This design was run with a modified .lib file in place of the original IHP SG13G2 PDK's. Gate delays, capacitances and power were changed (see the excerpt below), so these are not the results of the original IHP SG13G2. The PDK's .lef, .gds and wire RC files are unchanged.

==> config.mk <==
export PLATFORM = ihp-sg13g2
export DESIGN_NAME = primogen_arbiter
export DESIGN_NICKNAME = d
export VERILOG_FILES = /design/src/rtl/primogen_arbiter_pkg.sv /design/src/rtl/primogen_arbiter_rr_pick.sv /design/src/rtl/primogen_arbiter.sv
export SDC_FILE = /design/constraint.sdc
export NUM_CORES = 1
export LEC_CHECK = 0
export BUFFER_PORTS_ARGS = -buffer_cell sg13g2_buf_4
export CAP_MARGIN = 20
export CORE_ASPECT_RATIO = 0.7
export CORE_UTILIZATION = 45
export DETAILED_ROUTE_END_ITERATION = 6
export LIB_FILES = /design/modified/sg13g2_stdcell_typ_1p20V_25C.lib
export MAX_ROUTING_LAYER = Metal4
export PLACE_DENSITY = 0.76
export SYNTH_ARGS = -nofsm -noshare
export SYNTH_HDL_FRONTEND = slang
export SYNTH_SLANG_ARGS = --single-unit
export TNS_END_PERCENT = 5
==> constraint.sdc <==
create_clock -name clk -period 1.9 [get_ports clk]
set_clock_uncertainty 0.05 [all_clocks]
set_input_delay 0.475 -clock clk [delete_from_list [all_inputs] [get_ports clk]]
set_output_delay 0.475 -clock clk [all_outputs]
set_load 0.005 [all_outputs]
==> src/rtl/primogen_arbiter_pkg.sv <==
// rtl/primogen_arbiter_pkg.sv - shared FSM state encoding and helpers for the primogen arbiter
package primogen_arbiter_pkg;

   typedef enum logic [2:0] {
      S_IDLE    = 3'd0,
      S_ISSUE   = 3'd1,
      S_WAIT    = 3'd2,
      S_DELIVER = 3'd3,
      S_ACK_ERR = 3'd4
   } state_t;

   // Index width for a requester vector, never narrower than one bit.
   function automatic int idx_width(input int n);
      return (n > 1) ? $clog2(n) : 1;
   endfunction

endpackage

==> src/rtl/primogen_arbiter_rr_pick.sv <==
// rtl/primogen_arbiter_rr_pick.sv - combinational round-robin picker: first set req after ptr, wrapping
module rr_pick #(
   parameter int N = 4
) (
   input  logic [N-1:0]         req,
   input  logic [$clog2(N)-1:0] ptr,
   output logic                 valid,
   output logic [$clog2(N)-1:0] idx
);

   localparam int IW = $clog2(N);

   int            c;
   logic [IW-1:0] cand;

   // Scan from farthest to nearest so the nearest set request after ptr wins.
   always_comb begin
      valid = 1'b0;
      idx   = ptr;
      c     = 0;
      cand  = '0;
      for (int i = N; i >= 1; i--) begin
         c = int'(ptr) + i;
         if (c >= N) c = c - N;
         cand = c[IW-1:0];
         if (req[cand]) begin
            valid = 1'b1;
            idx   = cand;
         end
      end
   end

endmodule

==> src/rtl/primogen_arbiter.sv <==
// rtl/primogen_arbiter.sv - round-robin sharing of one primogen generator among NREQ clients
// Optional watchdog on generator calls: PRIMOGEN_ARB_TIMEOUT_EN.
module primogen_arbiter
   import primogen_arbiter_pkg::*;
#(
   parameter int WIDTH_LOG      = 4,
   parameter int NREQ           = 4,
   parameter int TIMEOUT_CYCLES = 4096
) (
   input  logic                      clk,
   input  logic                      rst,
   input  logic [NREQ-1:0]           req,
   output logic [NREQ-1:0]           ack,
   output logic [(1<<WIDTH_LOG)-1:0] data,
   output logic                      err,
   output logic [$clog2(NREQ)-1:0]   grant_id,
   output logic                      busy,
   output logic                      fault,
   output logic                      pg_go,
   input  logic                      pg_ready,
   input  logic                      pg_error,
   input  logic [(1<<WIDTH_LOG)-1:0] pg_res
);

   localparam int WIDTH = 1 << WIDTH_LOG;
   localparam int IW    = $clog2(NREQ);

   state_t        state, state_nx;
   logic [IW-1:0] ptr;
   logic          pick_valid;
   logic [IW-1:0] pick_idx;
   logic          tmo;

   rr_pick #(.N(NREQ)) u_pick (
      .req   (req),
      .ptr   (ptr),
      .valid (pick_valid),
      .idx   (pick_idx)
   );

`ifdef PRIMOGEN_ARB_TIMEOUT_EN
   localparam int TW = $clog2(TIMEOUT_CYCLES + 1);
   logic [TW-1:0] tmo_cnt;

   always_ff @(posedge clk) begin
      if (rst)                  tmo_cnt <= '0;
      else if (state == S_ISSUE) tmo_cnt <= '0;
      else if (state == S_WAIT)  tmo_cnt <= tmo_cnt + 1'b1;
   end

   assign tmo = (state == S_WAIT) && !pg_ready && (tmo_cnt == TW'(TIMEOUT_CYCLES - 1));
`else
   assign tmo = 1'b0;
`endif

   always_comb begin
      state_nx = state;
      pg_go    = 1'b0;
      ack      = '0;
      case (state)
         S_IDLE:    if (pick_valid) state_nx = fault ? S_ACK_ERR : S_ISSUE;
         S_ISSUE: begin
            pg_go = pg_ready && !fault;
            if (pg_ready) state_nx = S_WAIT;
         end
         S_WAIT:    if (pg_ready || tmo) state_nx = S_DELIVER;
         S_DELIVER: begin
            ack[grant_id] = 1'b1;
            state_nx      = S_IDLE;
         end
         S_ACK_ERR: begin
            ack[grant_id] = 1'b1;
            state_nx      = S_IDLE;
         end
         default:   state_nx = S_IDLE;
      endcase
   end

   assign busy = (state != S_IDLE);

   always_ff @(posedge clk) begin
      if (rst) begin
         state    <= S_IDLE;
         ptr      <= IW'(NREQ - 1);
         grant_id <= '0;
         data     <= '0;
         err      <= 1'b0;
         fault    <= 1'b0;
      end else begin
         state <= state_nx;
         case (state)
            S_IDLE: if (pick_valid) begin
               grant_id <= pick_idx;
               if (fault) begin
                  data <= '0;
                  err  <= 1'b1;
               end
            end
            S_WAIT: if (pg_ready) begin
               data <= pg_res;
               err  <= pg_error;
               if (pg_error) fault <= 1'b1;
            end else if (tmo) begin
               data  <= WIDTH'(0);
               err   <= 1'b1;
               fault <= 1'b1;
            end
            S_DELIVER, S_ACK_ERR: ptr <= grant_id;
            default: ;
         endcase
      end
   end

   a_ack_onehot: assert property (@(posedge clk) disable iff (rst) $onehot0(ack));
   a_go_ready:   assert property (@(posedge clk) disable iff (rst) !(pg_go && !pg_ready));

endmodule
==> ihp-sg13g2_excerpts/config.mk <==
# Some lines of ihp-sg13g2/config.mk
# The design's config.mk overrides what is set with ?=.
export DONT_USE_CELLS += \
sg13g2_lgcp_1 \
sg13g2_sighold \
sg13g2_slgcp_1 \
sg13g2_dfrbp_2
export CORE_MARGIN ?= 17.5
export PLACE_DENSITY ?= 0.65
export MIN_ROUTING_LAYER    ?= Metal2
export MAX_ROUTING_LAYER    ?= Metal5
==> ihp-sg13g2_excerpts/tech.lef <==
# Some lines of ihp-sg13g2/lef/sg13g2_tech.lef
LAYER Metal2
  TYPE ROUTING ;
  DIRECTION VERTICAL ;
  PITCH 0.48 ;
  WIDTH 0.20 ;
END Metal2
LAYER Metal3
  TYPE ROUTING ;
  DIRECTION HORIZONTAL ;
  PITCH 0.42 ;
  WIDTH 0.20 ;
END Metal3
LAYER Metal4
  TYPE ROUTING ;
  DIRECTION VERTICAL ;
  PITCH 0.48 ;
  WIDTH 0.20 ;
END Metal4
LAYER Metal5
  TYPE ROUTING ;
  DIRECTION HORIZONTAL ;
  PITCH 0.42 ;
  WIDTH 0.20 ;
END Metal5
# Some lines of ihp-sg13g2/lef/sg13g2_stdcell.lef
SITE CoreSite
  CLASS CORE ;
  SIZE 0.48 BY 3.78 ;
END CoreSite
==> ihp-sg13g2_excerpts/setRC.tcl <==
# Some lines of ihp-sg13g2/setRC.tcl
# kohm/um and pF/um, for estimates until the routed wires are extracted.
set_layer_rc -layer Metal2 -resistance 2.53519E-03 -capacitance 1.69121E-04
set_layer_rc -layer Metal3 -resistance 1.54329E-03 -capacitance 1.82832E-04
set_layer_rc -layer Metal4 -resistance 6.31424E-04 -capacitance 1.66454E-04
set_layer_rc -layer Metal5 -resistance 6.84051E-04 -capacitance 8.57431E-05
set_wire_rc -signal -resistance 2.07259E-03 -capacitance 1.73072E-04
set_wire_rc -clock -resistance 2.48603E-03 -capacitance 1.44812E-04
==> ihp-sg13g2_excerpts/modified/cells.lib <==
/* modified .lib (not the original values) */
/* An excerpt, not the whole library; the values are the modified ones that the flow read. It holds,
   for a selection of cell families, the type with the most instances after synthesis of the first
   run. It also covers part of the worst setup path after synthesis of the first run. Some of that
   path's arcs have their delay table, with only the index points near the path's slews and loads.
   Where several tables fit an arc's edges, the slowest sets its delay; tables that set no delay on
   this path are left out. Further tables are examples, with their first few index points only.
   Other cells, attributes and tables are omitted. */
/* /design/modified/sg13g2_stdcell_typ_1p20V_25C.lib (modified) */
library (sg13g2_stdcell_typ_1p20V_25C) {
  delay_model : table_lookup;
  capacitive_load_unit (1,pf);
  leakage_power_unit : "1pW";
  time_unit : "1ns";
  voltage_unit : "1V";
  input_threshold_pct_fall : 50;
  input_threshold_pct_rise : 50;
  nom_voltage : 1.2;
  output_threshold_pct_fall : 50;
  output_threshold_pct_rise : 50;
  slew_lower_threshold_pct_fall : 20;
  slew_lower_threshold_pct_rise : 20;
  slew_upper_threshold_pct_fall : 80;
  slew_upper_threshold_pct_rise : 80;
  power_lut_template (POWER_7x7ds1) {
    variable_1 : input_transition_time;
    variable_2 : total_output_net_capacitance;
  }
  lu_table_template (TIMING_DELAY_7x7ds1) {
    variable_1 : input_net_transition;
    variable_2 : total_output_net_capacitance;
  }
  power_lut_template (passive_POWER_7x1ds1) {
    variable_1 : input_transition_time;
  }
  cell (sg13g2_a21o_1) {
    area : 12.7008;
    pin (X) {
      direction : "output";
      function : "((A1*A2)+B1)";
      timing () {
        related_pin : "A2";
        timing_sense : positive_unate;
        timing_type : combinational;
        when : "!B1";
        cell_fall (TIMING_DELAY_7x7ds1) {
          index_1 ("0.0186, 0.0966, 0.174");
          index_2 ("0.001, 0.0234, 0.039");
          values ( \
            "0.162896, 0.267353, 0.325965", \
            "0.213522, 0.319046, 0.377557", \
            "0.248756, 0.356509, 0.415501" \
          );
        }
      }
    }
    pin (A1) {
      direction : "input";
      capacitance : 0.00192948;
    }
    pin (A2) {
      direction : "input";
      capacitance : 0.00199321;
    }
    pin (B1) {
      direction : "input";
      capacitance : 0.00186846;
    }
  }
  cell (sg13g2_a21oi_1) {
    area : 9.072;
    cell_leakage_power : 67.5414;
    pin (Y) {
      direction : "output";
      function : "!((A1*A2)+B1)";
    }
    pin (A1) {
      direction : "input";
      capacitance : 0.00213988;
    }
    pin (A2) {
      direction : "input";
      capacitance : 0.00216514;
    }
    pin (B1) {
      direction : "input";
      capacitance : 0.00204359;
    }
  }
  cell (sg13g2_and2_1) {
    area : 9.072;
    cell_leakage_power : 105.96;
    pin (X) {
      direction : "output";
      function : "(A*B)";
      timing () {
        related_pin : "A";
        timing_sense : positive_unate;
        timing_type : combinational;
        cell_rise (TIMING_DELAY_7x7ds1) {
          index_1 ("0.0186, 0.0966, 0.174");
          index_2 ("0.001, 0.0234");
          values ( \
            "0.0868497, 0.176957", \
            "0.129018, 0.220401", \
            "0.15669, 0.249155" \
          );
        }
      }
    }
    pin (A) {
      direction : "input";
      capacitance : 0.00223745;
    }
    pin (B) {
      direction : "input";
      capacitance : 0.00223179;
    }
  }
  cell (sg13g2_buf_1) {
    area : 7.2576;
    cell_leakage_power : 70.6029;
    pin (X) {
      direction : "output";
      function : "A";
    }
    pin (A) {
      direction : "input";
      capacitance : 0.00169754;
    }
  }
  cell (sg13g2_buf_16) {
    area : 45.36;
    pin (X) {
      direction : "output";
      function : "A";
      timing () {
        related_pin : "A";
        timing_sense : positive_unate;
        timing_type : combinational;
        cell_fall (TIMING_DELAY_7x7ds1) {
          index_1 ("0.0186, 0.0966");
          index_2 ("0.001, 0.3744");
          values ( \
            "0.0877408, 0.180088", \
            "0.139218, 0.233364" \
          );
        }
      }
    }
    pin (A) {
      direction : "input";
      capacitance : 0.0127874;
    }
  }
  cell (sg13g2_buf_8) {
    area : 23.5872;
    pin (X) {
      direction : "output";
      function : "A";
      timing () {
        related_pin : "A";
        timing_sense : positive_unate;
        timing_type : combinational;
        cell_fall (TIMING_DELAY_7x7ds1) {
          index_1 ("0.0186, 0.0966, 0.174");
          index_2 ("0.001, 0.1872, 0.312");
          values ( \
            "0.0876267, 0.178732, 0.22838", \
            "0.139275, 0.232062, 0.281793", \
            "0.173662, 0.269457, 0.319209" \
          );
        }
      }
    }
    pin (A) {
      direction : "input";
      capacitance : 0.00642433;
    }
  }
  cell (sg13g2_dfrbpq_1) {
    area : 48.9888;
    cell_leakage_power : 219.522;
    pin (Q) {
      direction : "output";
      function : "IQ";
      timing () {
        related_pin : "CLK";
        timing_sense : non_unate;
        timing_type : rising_edge;
        cell_rise (TIMING_DELAY_7x7ds1) {
          index_1 ("0.0186, 0.0966");
          index_2 ("0.001, 0.0234");
          values ( \
            "0.157875, 0.223772", \
            "0.195822, 0.262299" \
          );
        }
      }
    }
    pin (CLK) {
      direction : "input";
      capacitance : 0.00240962;
      internal_power () {
        rise_power (passive_POWER_7x1ds1) {
          index_1 ("0.0186, 0.0966");
          values ( \
            "0.00596527, 0.00575667" \
          );
        }
      }
    }
    pin (D) {
      direction : "input";
      capacitance : 0.00123507;
    }
    pin (RESET_B) {
      direction : "input";
      capacitance : 0.00442539;
    }
    ff (IQ,IQN) {
      clear : "RESET_B'";
      clocked_on : "CLK";
      next_state : "D";
    }
  }
  cell (sg13g2_inv_1) {
    area : 5.4432;
    cell_leakage_power : 49.1425;
    pin (Y) {
      direction : "output";
      function : "!(A)";
      timing () {
        related_pin : "A";
        timing_sense : negative_unate;
        timing_type : combinational;
        cell_rise (TIMING_DELAY_7x7ds1) {
          index_1 ("0.0186, 0.0966");
          index_2 ("0.001, 0.0234");
          values ( \
            "0.0246776, 0.101876", \
            "0.0478001, 0.152855" \
          );
        }
      }
    }
    pin (A) {
      direction : "input";
      capacitance : 0.0030395;
    }
  }
  cell (sg13g2_mux2_1) {
    area : 18.144;
    cell_leakage_power : 206.925;
    pin (X) {
      direction : "output";
      function : "(!S*A0)+(S*A1)";
      timing () {
        related_pin : "S";
        timing_sense : negative_unate;
        timing_type : combinational;
        when : "(A0 * !A1)";
        cell_rise (TIMING_DELAY_7x7ds1) {
          index_1 ("0.0186, 0.0966, 0.174");
          index_2 ("0.001, 0.0234");
          values ( \
            "0.120184, 0.192196", \
            "0.154818, 0.226937", \
            "0.176356, 0.248449" \
          );
        }
      }
      internal_power () {
        related_pin : "S";
        rise_power (POWER_7x7ds1) {
          index_1 ("0.0186, 0.0966");
          index_2 ("0.001, 0.0234");
          values ( \
            "0.00735218, 0.00766047", \
            "0.0072782, 0.00757085" \
          );
        }
      }
    }
    pin (A0) {
      direction : "input";
      capacitance : 0.00222444;
    }
    pin (A1) {
      direction : "input";
      capacitance : 0.00230769;
    }
    pin (S) {
      direction : "input";
      capacitance : 0.00404025;
    }
  }
  cell (sg13g2_nand2_1) {
    area : 7.2576;
    cell_leakage_power : 69.8712;
    pin (Y) {
      direction : "output";
      function : "!(A*B)";
      timing () {
        related_pin : "A";
        timing_sense : negative_unate;
        timing_type : combinational;
        cell_rise (TIMING_DELAY_7x7ds1) {
          index_1 ("0.0186, 0.0966");
          index_2 ("0.001, 0.0234");
          values ( \
            "0.0295334, 0.112918", \
            "0.0568173, 0.168367" \
          );
        }
      }
    }
    pin (A) {
      direction : "input";
      capacitance : 0.0023376;
    }
    pin (B) {
      direction : "input";
      capacitance : 0.00241228;
    }
  }
  cell (sg13g2_nor2_2) {
    area : 10.8864;
    pin (Y) {
      direction : "output";
      function : "!(A+B)";
      timing () {
        related_pin : "B";
        timing_sense : negative_unate;
        timing_type : combinational;
        cell_fall (TIMING_DELAY_7x7ds1) {
          index_1 ("0.174, 0.3294, 0.6408");
          index_2 ("0.001, 0.0234");
          values ( \
            "0.0791883, 0.183968", \
            "0.0987421, 0.245077", \
            "0.123504, 0.330155" \
          );
        }
      }
    }
    pin (A) {
      direction : "input";
      capacitance : 0.00475872;
    }
    pin (B) {
      direction : "input";
      capacitance : 0.00459554;
    }
  }
  cell (sg13g2_nor2b_1) {
    area : 9.072;
    cell_leakage_power : 69.0367;
    pin (Y) {
      direction : "output";
      function : "!(A+!B_N)";
      internal_power () {
        related_pin : "B_N";
        rise_power (POWER_7x7ds1) {
          index_1 ("0.0186, 0.0966");
          index_2 ("0.001, 0.0234, 0.039");
          values ( \
            "0.0028378, 0.00294658, 0.00293881", \
            "0.002773, 0.00291224, 0.00297317" \
          );
        }
      }
    }
    pin (A) {
      direction : "input";
      capacitance : 0.00239725;
    }
    pin (B_N) {
      direction : "input";
      capacitance : 0.00185806;
    }
  }
  cell (sg13g2_nor4_2) {
    area : 21.7728;
    pin (Y) {
      direction : "output";
      function : "!(A+B+C+D)";
      timing () {
        related_pin : "A";
        timing_sense : negative_unate;
        timing_type : combinational;
        cell_rise (TIMING_DELAY_7x7ds1) {
          index_1 ("0.0186, 0.0966");
          index_2 ("0.001, 0.0468");
          values ( \
            "0.181263, 0.629366", \
            "0.222756, 0.671756" \
          );
        }
      }
    }
    pin (A) {
      direction : "input";
      capacitance : 0.00472228;
    }
    pin (B) {
      direction : "input";
      capacitance : 0.00468807;
    }
    pin (C) {
      direction : "input";
      capacitance : 0.00465109;
    }
    pin (D) {
      direction : "input";
      capacitance : 0.00453786;
    }
  }
  cell (sg13g2_o21ai_1) {
    area : 9.072;
    cell_leakage_power : 100.046;
    pin (Y) {
      direction : "output";
      function : "!((A1+A2)*B1)";
      timing () {
        related_pin : "A1";
        timing_sense : negative_unate;
        timing_type : combinational;
        cell_rise (TIMING_DELAY_7x7ds1) {
          index_1 ("0.0186, 0.0966, 0.174");
          index_2 ("0.001, 0.0234, 0.039");
          values ( \
            "0.101599, 0.339913, 0.503096", \
            "0.144929, 0.389169, 0.552781", \
            "0.173104, 0.431323, 0.595534" \
          );
        }
      }
    }
    pin (A1) {
      direction : "input";
      capacitance : 0.00269724;
    }
    pin (A2) {
      direction : "input";
      capacitance : 0.00267248;
    }
    pin (B1) {
      direction : "input";
      capacitance : 0.0025677;
    }
  }
  cell (sg13g2_or2_2) {
    area : 10.8864;
    cell_leakage_power : 142.901;
    pin (X) {
      direction : "output";
      function : "(A+B)";
      timing () {
        related_pin : "A";
        timing_sense : positive_unate;
        timing_type : combinational;
        cell_rise (TIMING_DELAY_7x7ds1) {
          index_1 ("0.0186, 0.0966, 0.174");
          index_2 ("0.001, 0.0468, 0.078");
          values ( \
            "0.0692405, 0.143714, 0.189115", \
            "0.112447, 0.18772, 0.233102", \
            "0.141962, 0.219464, 0.264772" \
          );
        }
      }
    }
    pin (A) {
      direction : "input";
      capacitance : 0.00179295;
    }
    pin (B) {
      direction : "input";
      capacitance : 0.00166705;
    }
  }
  cell (sg13g2_tiehi) {
    area : 7.2576;
    cell_leakage_power : 30.1944;
    pin (L_HI) {
      direction : "output";
      function : "1";
    }
  }
}
Results with the modified .lib:
# == Use of the excerpt's cells after synthesis of the first run ==
# synth_cells_by_type
cell_type,count,area_um2
dfrbpq_1,25,1224.7
nor2b_1,20,181.4
and2_1,17,154.2
mux2_1,10,181.4
nand2_1,7,50.8
inv_1,6,32.7
a21oi_1,5,45.4
buf_1,5,36.3
buf_8,4,94.3
o21ai_1,3,27.2
a21o_1,2,25.4
or2_2,2,21.8
buf_16,1,45.4
nor4_2,1,21.8
nor2_2,1,10.9
tiehi,1,7.3
types not in the excerpt (11),40,457.1
all cells,150,2618.1

# == Worst setup path after synthesis of the first run, arc by arc ==
# Ideal clock, no wire load.
# synth_launch
kind,input to register
input_arrival_ns,0.4750
# synth_arcs
cell_type,pins,edges,in_slew_ns,fanout,load_pF,arc_delay_ns
nor4_2,A to Y,fall to rise,0.0000,3,0.0092,0.2520
nor2_2,B to Y,rise to fall,0.2254,3,0.0066,0.1153
a21o_1,A2 to X,fall to fall,0.0848,1,0.0063,0.2309
buf_8,A to X,fall to fall,0.0609,8,0.0406,0.1352
buf_16,A to X,fall to fall,0.0444,10,0.0400,0.1144
mux2_1,S to X,fall to rise,0.0338,1,0.0012,0.1276
# synth_path_end
t_arrival_ns,1.4504
t_required_ns,1.7302
path_slack_ns,0.2798

Results with the modified .lib:
==> results of run 1 <==
## sequential cells by signal (all words and copies together) (netlist names)
name	flops
data	16
state	3
grant_id	2
ptr	2
err	1
fault	1
## final cells by class
cell class | instances | area (µm²)
clock buffer | 8 | 116
fill | 286 | 1900
timing repair buffer | 65 | 829
multi-input combinational | 108 | 1200
inverter | 6 | 32.7
sequential | 25 | 1230
tie | 25 | 181
## repair_timing
item | 4_1_cts | 5_1_grt
pin swaps | 2 | 0
endpoints found under the setup margin | 4 | 4
setup buffers | 5 | 1
resized for setup | 6 | 1
## logic make-up (layout without fill, tap and decap cells)
group,count (synthesis),in the layout,share of synthesized area
buffers and inverters,16,79,0.0797
multiplexers,17,17,0.123
AND/OR/NAND/NOR,78,78,0.277
AO/OA/AOI/OAI,13,13,0.0499
flip-flops,25,25,0.468
other,1,25,0.00277
## worst paths after layout
path / to / slack, ns / cells after the start
max reg2reg: data[13] / 0.21 / 6
max: ack[3] / -0.005 / 6
min: state[2] / 0.36 / 2
min reg2reg: state[2] / 0.36 / 2
## cell usage in the layout, fill, tap and decap left out
cell,count
buf_2,1
a22oi_1,3
or2_2,2
nand3b_1,1
buf_4,57
nor4_1,2
dfrbpq_2,2
and2_1,17
buf_1,15
nand2b_2,1
mux2_1,10
nor4_2,1
nor2_1,5
inv_1,6
tiehi,25
or3_1,1
nand2b_1,3
a21oi_1,5
nor3_1,8
nor2b_2,1
nand3_1,3
nor2b_1,19
mux2_2,7
o21ai_1,3
a21o_1,2
nand4_1,1
dfrbpq_1,23
nand2_1,7
nor3_2,2
nor2_2,4
## tightest hold or removal path: cells and delay by family, from the launching register on
family        cells  cell delay, ns
simple gates      1            0.07
buf+inv           1            0.06
flops             1            0.24
## power by group
group          internal (mW)  switching, mW  total [mW]
registers              0.387        0.00992       0.397
logic                 0.0411         0.0456      0.0868
clock network         0.0964          0.103       0.200
## layer usage
| layer | GRT usage | vias up | routed length, µm |
|---|---|---|---|
| Metal1 | - | 664 | - |
| Metal2 | 0.179 | 550 | 3140 |
| Metal3 | 0.0887 | 42 | 2070 |
| Metal4 | 0 | 0 | 200 |
| Metal5 | - | - | 0 |
==> impl_metrics.py, run 1 <==
metrics = {
    "status": {
        "status": "finished with violations",
        "violations": "setup timing",
    },
    "setup_path": {
        "cp_slowest_cell": "dfrbpq_2",
        "reg2reg_from": "state[2]",
        "worstSetupStartpoint": "state[1]",
        "path_delay_family": "simple AND/OR/NAND/NOR gates",
        "critPathMaxFanout": 4,
        "path_class": "reg2out",
        "arrival_ns": 1.38,
        "crit_chain": "nor2b_2 > a22oi_1 > buf_2 > nand2b_2 > nor2_2 > buf_4",
        "max_stage_delay_ns": 0.21,
        "end_kind": "output pin",
        "cp.required_ns": 1.37,
        "critical_path_buf_inv_count": 2,
        "startpoint_type": "flop",
    },
    "global_routing": {
        "grt_antenna_before_repair": 0,
        "grt_pass1_vias": 1314,
        "grt_max_degree": 9,
        "gr-total-overflow": 0,
        "grt_pass1_wl_um": 8710,
        "grt_util_all_layers": 0.0893,
    },
    "cells_and_area": {
        "final_cell_count_no_fill": 237,
        "area_growth_pct": 36.9,
        "fin_nets": 260,
        "drive_gt1_frac": 0.329,
        "final_area_mm2": 0.00359,
        "final_util": 0.653,
        "diodes": 0,
    },
    "route": {
        "drc": 0,
        "via_per_inst": 5.30,
        "antenna_left": 0,
        "via_count": 1256,
        "drtIter0Drc": 70,
        "drt-pass1-iter-count": 4,
        "wire_per_inst_um": 22.8,
        "wirelength_um": 5410,
    },
    "timing": {
        "hold_viol": 0,
        "setup_tns_ns": -0.00571,
        "drv_fanout": 0,
        "maxSlewHeadroom": 0.911,
        "period_needed_ns": 1.91,
        "rsz0062_at_grt": "true",
        "hold-worst-slack_ns": 0.358,
        "final_max_slew_viol_count": 0,
        "setup_viol": 2,
        "finalCritPeriodShare": 1.00,
        "fin_ws_ns": -0.00541,
        "fmax_mhz": 525,
        "tightest_slew_ns": 0.222,
    },
    "logic_synthesis": {
        "yosysTopAreaCell": "dfrbpq_1",
        "ys_top_cells_by_count": "dfrbpq_1 (25), nor2b_1 (20), and2_1 (17)",
        "ys_warn_count": 1,
        "netlist.area_leader.share": 0.468,
        "ys_ff_latch": 25,
        "ys_types": 27,
        "yosys-top-cells-area": "dfrbpq_1 (47%), mux2_1 (6.9%), nor2b_1 (6.9%)",
        "synthesis.area_mm2": 0.00262,
        "synth_most_common_cell": "dfrbpq_1",
        "ys.flop_type": "dfrbpq_1",
        "yosysSeqAreaShare": 0.468,
        "syn_inst": 150,
        "syn_area_per_cell_um2": 17.5,
    },
    "cts": {
        "clk_latency_ns": 0.27,
        "clk_path_buf_depth": 2,
        "clkSinkCount": 25,
        "htreeDepth": 2,
        "cts_buffers": 5,
        "cts_tree": "done",
        "clockRootBuffer": "buf_4",
        "clk_pin_slew_ns": 0.06,
        "cts_hold_buffers": 0,
    },
    "floorplanning": {
        "rows": 16,
        "core_area_mm2": 0.00549,
        "taps": 0,
        "die_w_um": 126,
        "io_pins": 50,
        "die_h_um": 98.8,
        "start_util": 0.477,
        "die-area_mm2": 0.0125,
    },
    "place": {
        "gp_congestion": 0.594,
        "dpl_cell_area_mm2": 0.00340,
        "port_buffers": 49,
        "pre_cts_ws_ns": 0.0853,
        "placedCellCount": 223,
        "dpl.hpwl_um": 4390,
    },
    "hold_path": {
        "hp-class": "reg2reg",
        "hp-start": "fault",
    },
    "power": {
        "powerDensity_mw_per_mm2": 191,
        "peakVddDrop_uv": 1150,
        "p_total_mw": 0.684,
        "power.leakage_nw": 78.5,
    },
    "flow_run": {
        "maxCapViolations": 0,
    },
}
(Power assumes the default switching activity.)
==> inputs of run 2 (changes only) <==
--- a/config.mk
+++ b/config.mk
@@ -7,12 +7,12 @@
 export LEC_CHECK = 0
 export BUFFER_PORTS_ARGS = -buffer_cell sg13g2_buf_4
 export CAP_MARGIN = 20
-export CORE_ASPECT_RATIO = 0.7
 export CORE_UTILIZATION = 45
 export DETAILED_ROUTE_END_ITERATION = 6
 export LIB_FILES = /design/modified/sg13g2_stdcell_typ_1p20V_25C.lib
 export MAX_ROUTING_LAYER = Metal4
 export PLACE_DENSITY = 0.76
+export SLEW_MARGIN = 30
 export SYNTH_ARGS = -nofsm -noshare
 export SYNTH_HDL_FRONTEND = slang
 export SYNTH_SLANG_ARGS = --single-unit
Results with the modified .lib:
==> impl_metrics.py, run 2 (synthesis gave the netlist of run 1 again) <==
metrics = {
    "flow_run": {
        "maxCapViolations": 0,
    },
    "cts": {
        "clk_path_buf_depth": 2,
        "clockRootBuffer": "buf_4",
        "clk_pin_slew_ns": 0.07,
        "clk_latency_ns": 0.27,
        "cts_buffers": 5,
        "cts_tree": "done",
        "htreeDepth": 2,
        "clkSinkCount": 25,
        "cts_hold_buffers": 0,
    },
    "floorplanning": {
        "die-area_mm2": 0.0124,
        "taps": 0,
        "start_util": 0.481,
        "die_w_um": 111,
        "core_area_mm2": 0.00545,
        "rows": 19,
        "die_h_um": 111,
        "io_pins": 50,
    },
    "power": {
        "net-switching-power_mw": 0.161,
        "switching_share": 0.235,
        "internal-power_mw": 0.525,
        "powerDensity_mw_per_mm2": 189,
        "p_clk_frac": 0.294,
        "power.leakage_nw": 78.1,
        "seqPwrFrac": 0.579,
        "combPwrFrac": 0.127,
        "peakVddDrop_uv": 986,
        "p_total_mw": 0.687,
    },
    "setup_path": {
        "r2r_slack_ns": 0.36,
        "cp_slowest_cell": "nand2b_2",
        "end_kind": "output pin",
        "crit_chain": "nor2b_2 > a22oi_1 > nand2b_2 > nor2_2 > buf_8",
        "critical_path_buf_inv_count": 1,
        "startpoint_type": "flop",
        "cp.required_ns": 1.37,
        "path_delay_family": "simple AND/OR/NAND/NOR gates",
        "critPathMaxFanout": 5,
        "arrival_ns": 1.44,
        "path_class": "reg2out",
        "max_stage_delay_ns": 0.25,
    },
    "route": {
        "wl_metal4_um": 259,
        "drc": 0,
        "wirelength_um": 5430,
        "wire_per_inst_um": 22.5,
        "via_per_inst": 5.20,
        "metal3_wirelength_um": 2180,
        "via_count": 1253,
        "wl_metal2_um": 2980,
        "drt-pass1-iter-count": 4,
        "antenna_left": 0,
        "drtIter0Drc": 118,
    },
    "timing": {
        "final_max_slew_viol_count": 0,
        "finalCritPeriodShare": 1.03,
        "rsz0062_at_grt": "true",
        "period_needed_ns": 1.96,
        "maxSlewHeadroom": 0.882,
        "fin_ws_ns": -0.0609,
        "drv_fanout": 0,
        "setup_tns_ns": -0.167,
        "fmax_mhz": 510,
        "setup_viol": 4,
        "tightest_slew_ns": 0.295,
        "hold_viol": 0,
        "hold-worst-slack_ns": 0.342,
    },
    "hold_path": {
        "hp-class": "reg2reg",
    },
    "place": {
        "placedCellCount": 225,
        "gp_congestion": 0.638,
        "port_buffers": 49,
        "dpl_cell_area_mm2": 0.00342,
        "pre_cts_ws_ns": 0.104,
        "dpl.hpwl_um": 4280,
    },
    "cells_and_area": {
        "multi_input_area_mm2": 0.00120,
        "largest_reg_flops": 16,
        "regMostFlops": "data",
        "layout_commonest_cell": "buf_4",
        "diodes": 0,
        "final.fill_count": 269,
        "regArea_mm2": 0.00123,
        "final_util": 0.667,
        "largestRegisters": "data: 16 flops, state: 3 flops",
        "area_growth_pct": 38.7,
        "fin_nets": 264,
        "drive_gt1_frac": 0.324,
        "layout_common_cells": "buf_4 (55), tiehi (25), dfrbpq_1 (23), nor2b_1 (19), buf_1 (19)",
        "final_area_mm2": 0.00363,
        "final_cell_count_no_fill": 241,
    },
    "status": {
        "status": "finished with violations",
        "violations": "setup timing",
    },
    "global_routing": {
        "grt_pass1_vias": 1317,
        "gr-total-overflow": 0,
        "grt_util_all_layers": 0.0879,
        "grt_pass1_wl_um": 8550,
        "grt_antenna_before_repair": 0,
        "grt_max_degree": 9,
    },
}
## run 2: changes by cell type in the layout (fill, tap and decap cells not counted)
| cell | change |
|---|---|
| buf_8 | +2 |
| buf_1 | +4 |
| buf_4 | -2 |
## run 2: power by group through the flow
stage / sequential, mW / combinational [mW] / clock, mW
2_1_floorplan: 0.398 / 0.0516 / 0
3_3_place_gp: 0.402 / 0.0778 / 0
3_5_place_dp: 0.403 / 0.0820 / 0
4_1_cts: 0.396 / 0.0851 / 0.209
5_1_grt: 0.397 / 0.0986 / 0.234
6_report: 0.397 / 0.0871 / 0.202
## run 2: layer usage
layer | vias up | share of wire | global-route usage
Metal1 | 673 | - | -
Metal2 | 541 | 0.55 | 0.174
Metal3 | 39 | 0.40 | 0.0894
Metal4 | 0 | 0.048 | 0
Metal5 | - | 0 | -
## run 2: area by class of cell
| class | count | area share |
|---|---|---|
| Tie cell | 25 | 0.0500 |
| Inverter | 6 | 0.00899 |
| Clock buffer | 8 | 0.0320 |
| Sequential cell | 25 | 0.338 |
| Multi-Input combinational cell | 108 | 0.330 |
| Timing Repair Buffer | 69 | 0.241 |
## run 2: final timing paths
kind,startpoint,to,depth (start not counted)
worst max-delay path,state[1],ack[3],5
worst min-delay path,fault,state[2],2
worst max register to register,state[1],data[6],6
worst min register to register,fault,state[2],2
## run 2: repair_timing
action | CTS | global route
resized for setup | 5 | 4
setup buffers | 5 | 3
setup endpoints to repair | 4 | 4
pin swaps | 1 | 1
## run 2: worst reg2reg max path, delay by kind of cell (launching register included)
kind	cells	stage delay (ns)
compound gates	1	0.22
buf+inv	2	0.35
flops	1	0.23
mux	1	0.21
simple gates	2	0.36
==> inputs of run 3 (changes only) <==
--- a/config.mk
+++ b/config.mk
@@ -5,13 +5,14 @@
 export SDC_FILE = /design/constraint.sdc
 export NUM_CORES = 1
 export LEC_CHECK = 0
+export ABC_AREA = 1
 export BUFFER_PORTS_ARGS = -buffer_cell sg13g2_buf_4
 export CAP_MARGIN = 20
 export CORE_UTILIZATION = 45
 export DETAILED_ROUTE_END_ITERATION = 6
 export LIB_FILES = /design/modified/sg13g2_stdcell_typ_1p20V_25C.lib
 export MAX_ROUTING_LAYER = Metal4
-export PLACE_DENSITY = 0.76
+export PLACE_DENSITY = 0.74
 export SLEW_MARGIN = 30
 export SYNTH_ARGS = -nofsm -noshare
 export SYNTH_HDL_FRONTEND = slang
Results with the modified .lib:
==> impl_metrics.py, run 3 <==
metrics = {
    "hold_path": {
        "whs_endpoint": "ptr[1]",
        "hp-start": "grant_id[1]",
        "holdPathStages": 2,
        "hp-class": "reg2reg",
    },
    "status": {
        "status": "completed",
    },
    "setup_path": {
        "arrival_ns": 1.24,
        "path_delay_family": "buffers and inverters",
        "cp.required_ns": 1.37,
        "end_kind": "output pin",
        "crit_chain": "inv_1 > nor2_1 > a21oi_2 > inv_2 > nand2_2 > inv_1 > nand2_1 > inv_1 > buf_4",
        "r2r_slack_ns": 0.28,
        "r2r-end": "err",
        "cp_slowest_cell": "dfrbpq_2",
        "critPathMaxFanout": 4,
        "critical_path_buf_inv_count": 5,
        "reg2reg_from": "state[0]",
        "path_class": "reg2out",
        "cp_common_cell": "inv_1",
        "ff2ff_path_depth": 8,
        "path_depth": 9,
        "startpoint_type": "flop",
        "max_stage_delay_ns": 0.22,
    },
    "logic_synthesis": {
        "yosysSeqAreaShare": 0.410,
        "netlist.area_leader.share": 0.410,
        "yosysTopAreaCell": "dfrbpq_1",
        "syn_area_per_cell_um2": 13.3,
        "ys_ff_latch": 25,
        "ys_top_cells_by_count": "nand2_1 (64), nand3_1 (28), inv_1 (26)",
        "synth_most_common_cell": "nand2_1",
        "ys_warn_count": 1,
        "ys.flop_type": "dfrbpq_1",
        "ys_types": 26,
        "synthesis.area_mm2": 0.00299,
        "yosys-top-cells-area": "dfrbpq_1 (41%), nand2_1 (16%), nand3_1 (8.5%)",
        "syn_inst": 224,
    },
    "cells_and_area": {
        "largest_reg_flops": 16,
        "final_util": 0.618,
        "diodes": 0,
        "final.fill_count": 368,
        "area_growth_pct": 33.1,
        "fin_nets": 333,
        "layout_commonest_cell": "nand2_1",
        "final_cell_count_no_fill": 310,
        "regMostFlops": "data",
        "layout_common_cells": "nand2_1 (63), buf_4 (57), nand3_1 (28), inv_1 (25), tiehi (25)",
        "multi_input_area_mm2": 0.00147,
        "regArea_mm2": 0.00123,
        "largestRegisters": "data: 16 flops, state: 3 flops",
        "drive_gt1_frac": 0.329,
    },
    "route": {
        "via_per_inst": 4.69,
        "drtIter0Drc": 66,
        "antenna_left": 0,
        "drc": 0,
        "via_count": 1455,
        "wirelength_um": 5400,
        "wire_per_inst_um": 17.4,
        "drt-pass1-iter-count": 4,
    },
    "floorplanning": {
        "io_pins": 50,
        "taps": 0,
        "die_h_um": 116,
        "start_util": 0.464,
        "rows": 21,
        "die_w_um": 116,
        "die-area_mm2": 0.0136,
        "core_area_mm2": 0.00644,
    },
    "power": {
        "power.leakage_nw": 99.2,
        "peakVddDrop_uv": 1830,
        "powerDensity_mw_per_mm2": 204,
    },
    "global_routing": {
        "gr-total-overflow": 0,
        "grt_max_degree": 9,
        "grt_pass1_wl_um": 8780,
        "grt_pass1_vias": 1516,
        "grt_antenna_before_repair": 0,
        "grt_util_all_layers": 0.0791,
    },
    "timing": {
        "finalCritPeriodShare": 0.927,
        "maxSlewHeadroom": 0.884,
        "rsz0062_at_grt": "false",
        "fin_ws_ns": 0.139,
        "period_needed_ns": 1.76,
        "setup_tns_ns": 0,
        "hold_viol": 0,
        "setup_viol": 0,
        "fmax_mhz": 568,
        "drv_fanout": 0,
        "final_max_slew_viol_count": 0,
        "hold-worst-slack_ns": 0.335,
        "tightest_slew_ns": 0.292,
    },
    "cts": {
        "clk_latency_ns": 0.27,
        "cts_hold_buffers": 0,
        "clkSinkCount": 25,
        "cts_buffers": 5,
        "htreeDepth": 2,
        "cts_tree": "done",
        "clk_pin_slew_ns": 0.06,
        "clk_path_buf_depth": 2,
        "clockRootBuffer": "buf_4",
    },
    "place": {
        "placedCellCount": 301,
        "pre_cts_ws_ns": 0.0475,
        "gp_congestion": 0.677,
        "port_buffers": 49,
        "dpl.hpwl_um": 4590,
    },
    "flow_run": {
        "maxCapViolations": 0,
    },
}
[run 3: worst max path at each step]
stage,from,to,slack (ns)
2_1_floorplan,req[1],data[10],0.36
6_report,state[2],ack[3],0.14
3_3_place_gp,req[0],data[1],0.08
5_1_grt,state[0],ack[1],0.008
3_5_place_dp,req[0],err,0.05
4_1_cts,state[2],ack[1],0.004
[run 3: power by group]
part / total (mW) / internal (mW) / switching [mW]
clock: 0.199 / 0.0963 / 0.103
sequential: 0.427 / 0.408 / 0.0194
combinational: 0.185 / 0.0770 / 0.108
total: 0.811 / 0.581 / 0.230
[run 3: repair_timing]
item,CTS,global route
gates resized for setup,1,3
pin swaps,1,1
setup buffers,0,1
setup endpoints to repair,2,3
[run 3: cell families (layout without fill, tap and decap cells)]
| logic type | Yosys count | in the layout | synth area share |
|---|---|---|---|
| xor+xnor | 2 | 2 | 0.00971 |
| simple gates | 153 | 153 | 0.461 |
| flops | 25 | 25 | 0.410 |
| buf+inv | 37 | 99 | 0.0978 |
| compound gates | 6 | 6 | 0.0194 |
| other cells | 1 | 25 | 0.00243 |
[run 3: layout make-up]
type                            count  area share
Clock buffer                        8      0.0292
Inverter                           27      0.0388
Multi-Input combinational cell    161       0.370
Sequential cell                    25       0.308
Tie cell                           25      0.0456
Timing Repair Buffer               64       0.208
[run 3: layer usage]
layer	track usage	vias up	routed length, µm
Metal1	-	853	-
Metal2	0.149	588	3000
Metal5	-	-	0
Metal4	0	0	52
Metal3	0.0858	14	2350
[run 3: metrics by stage]
stage          power (mW)  area [µm²]
3_3_place_gp        0.616        3840
2_1_floorplan       0.540        3160
4_1_cts             0.822        3960
3_5_place_dp        0.621        3840
6_report            0.811        3980
5_1_grt             0.872        3980
[run 3: worst min-delay path, stage by stage (launching register included)]
cell and delay (ns):
dfrbpq_1 0.22, nand2_1 0.06, nand3_1 0.07
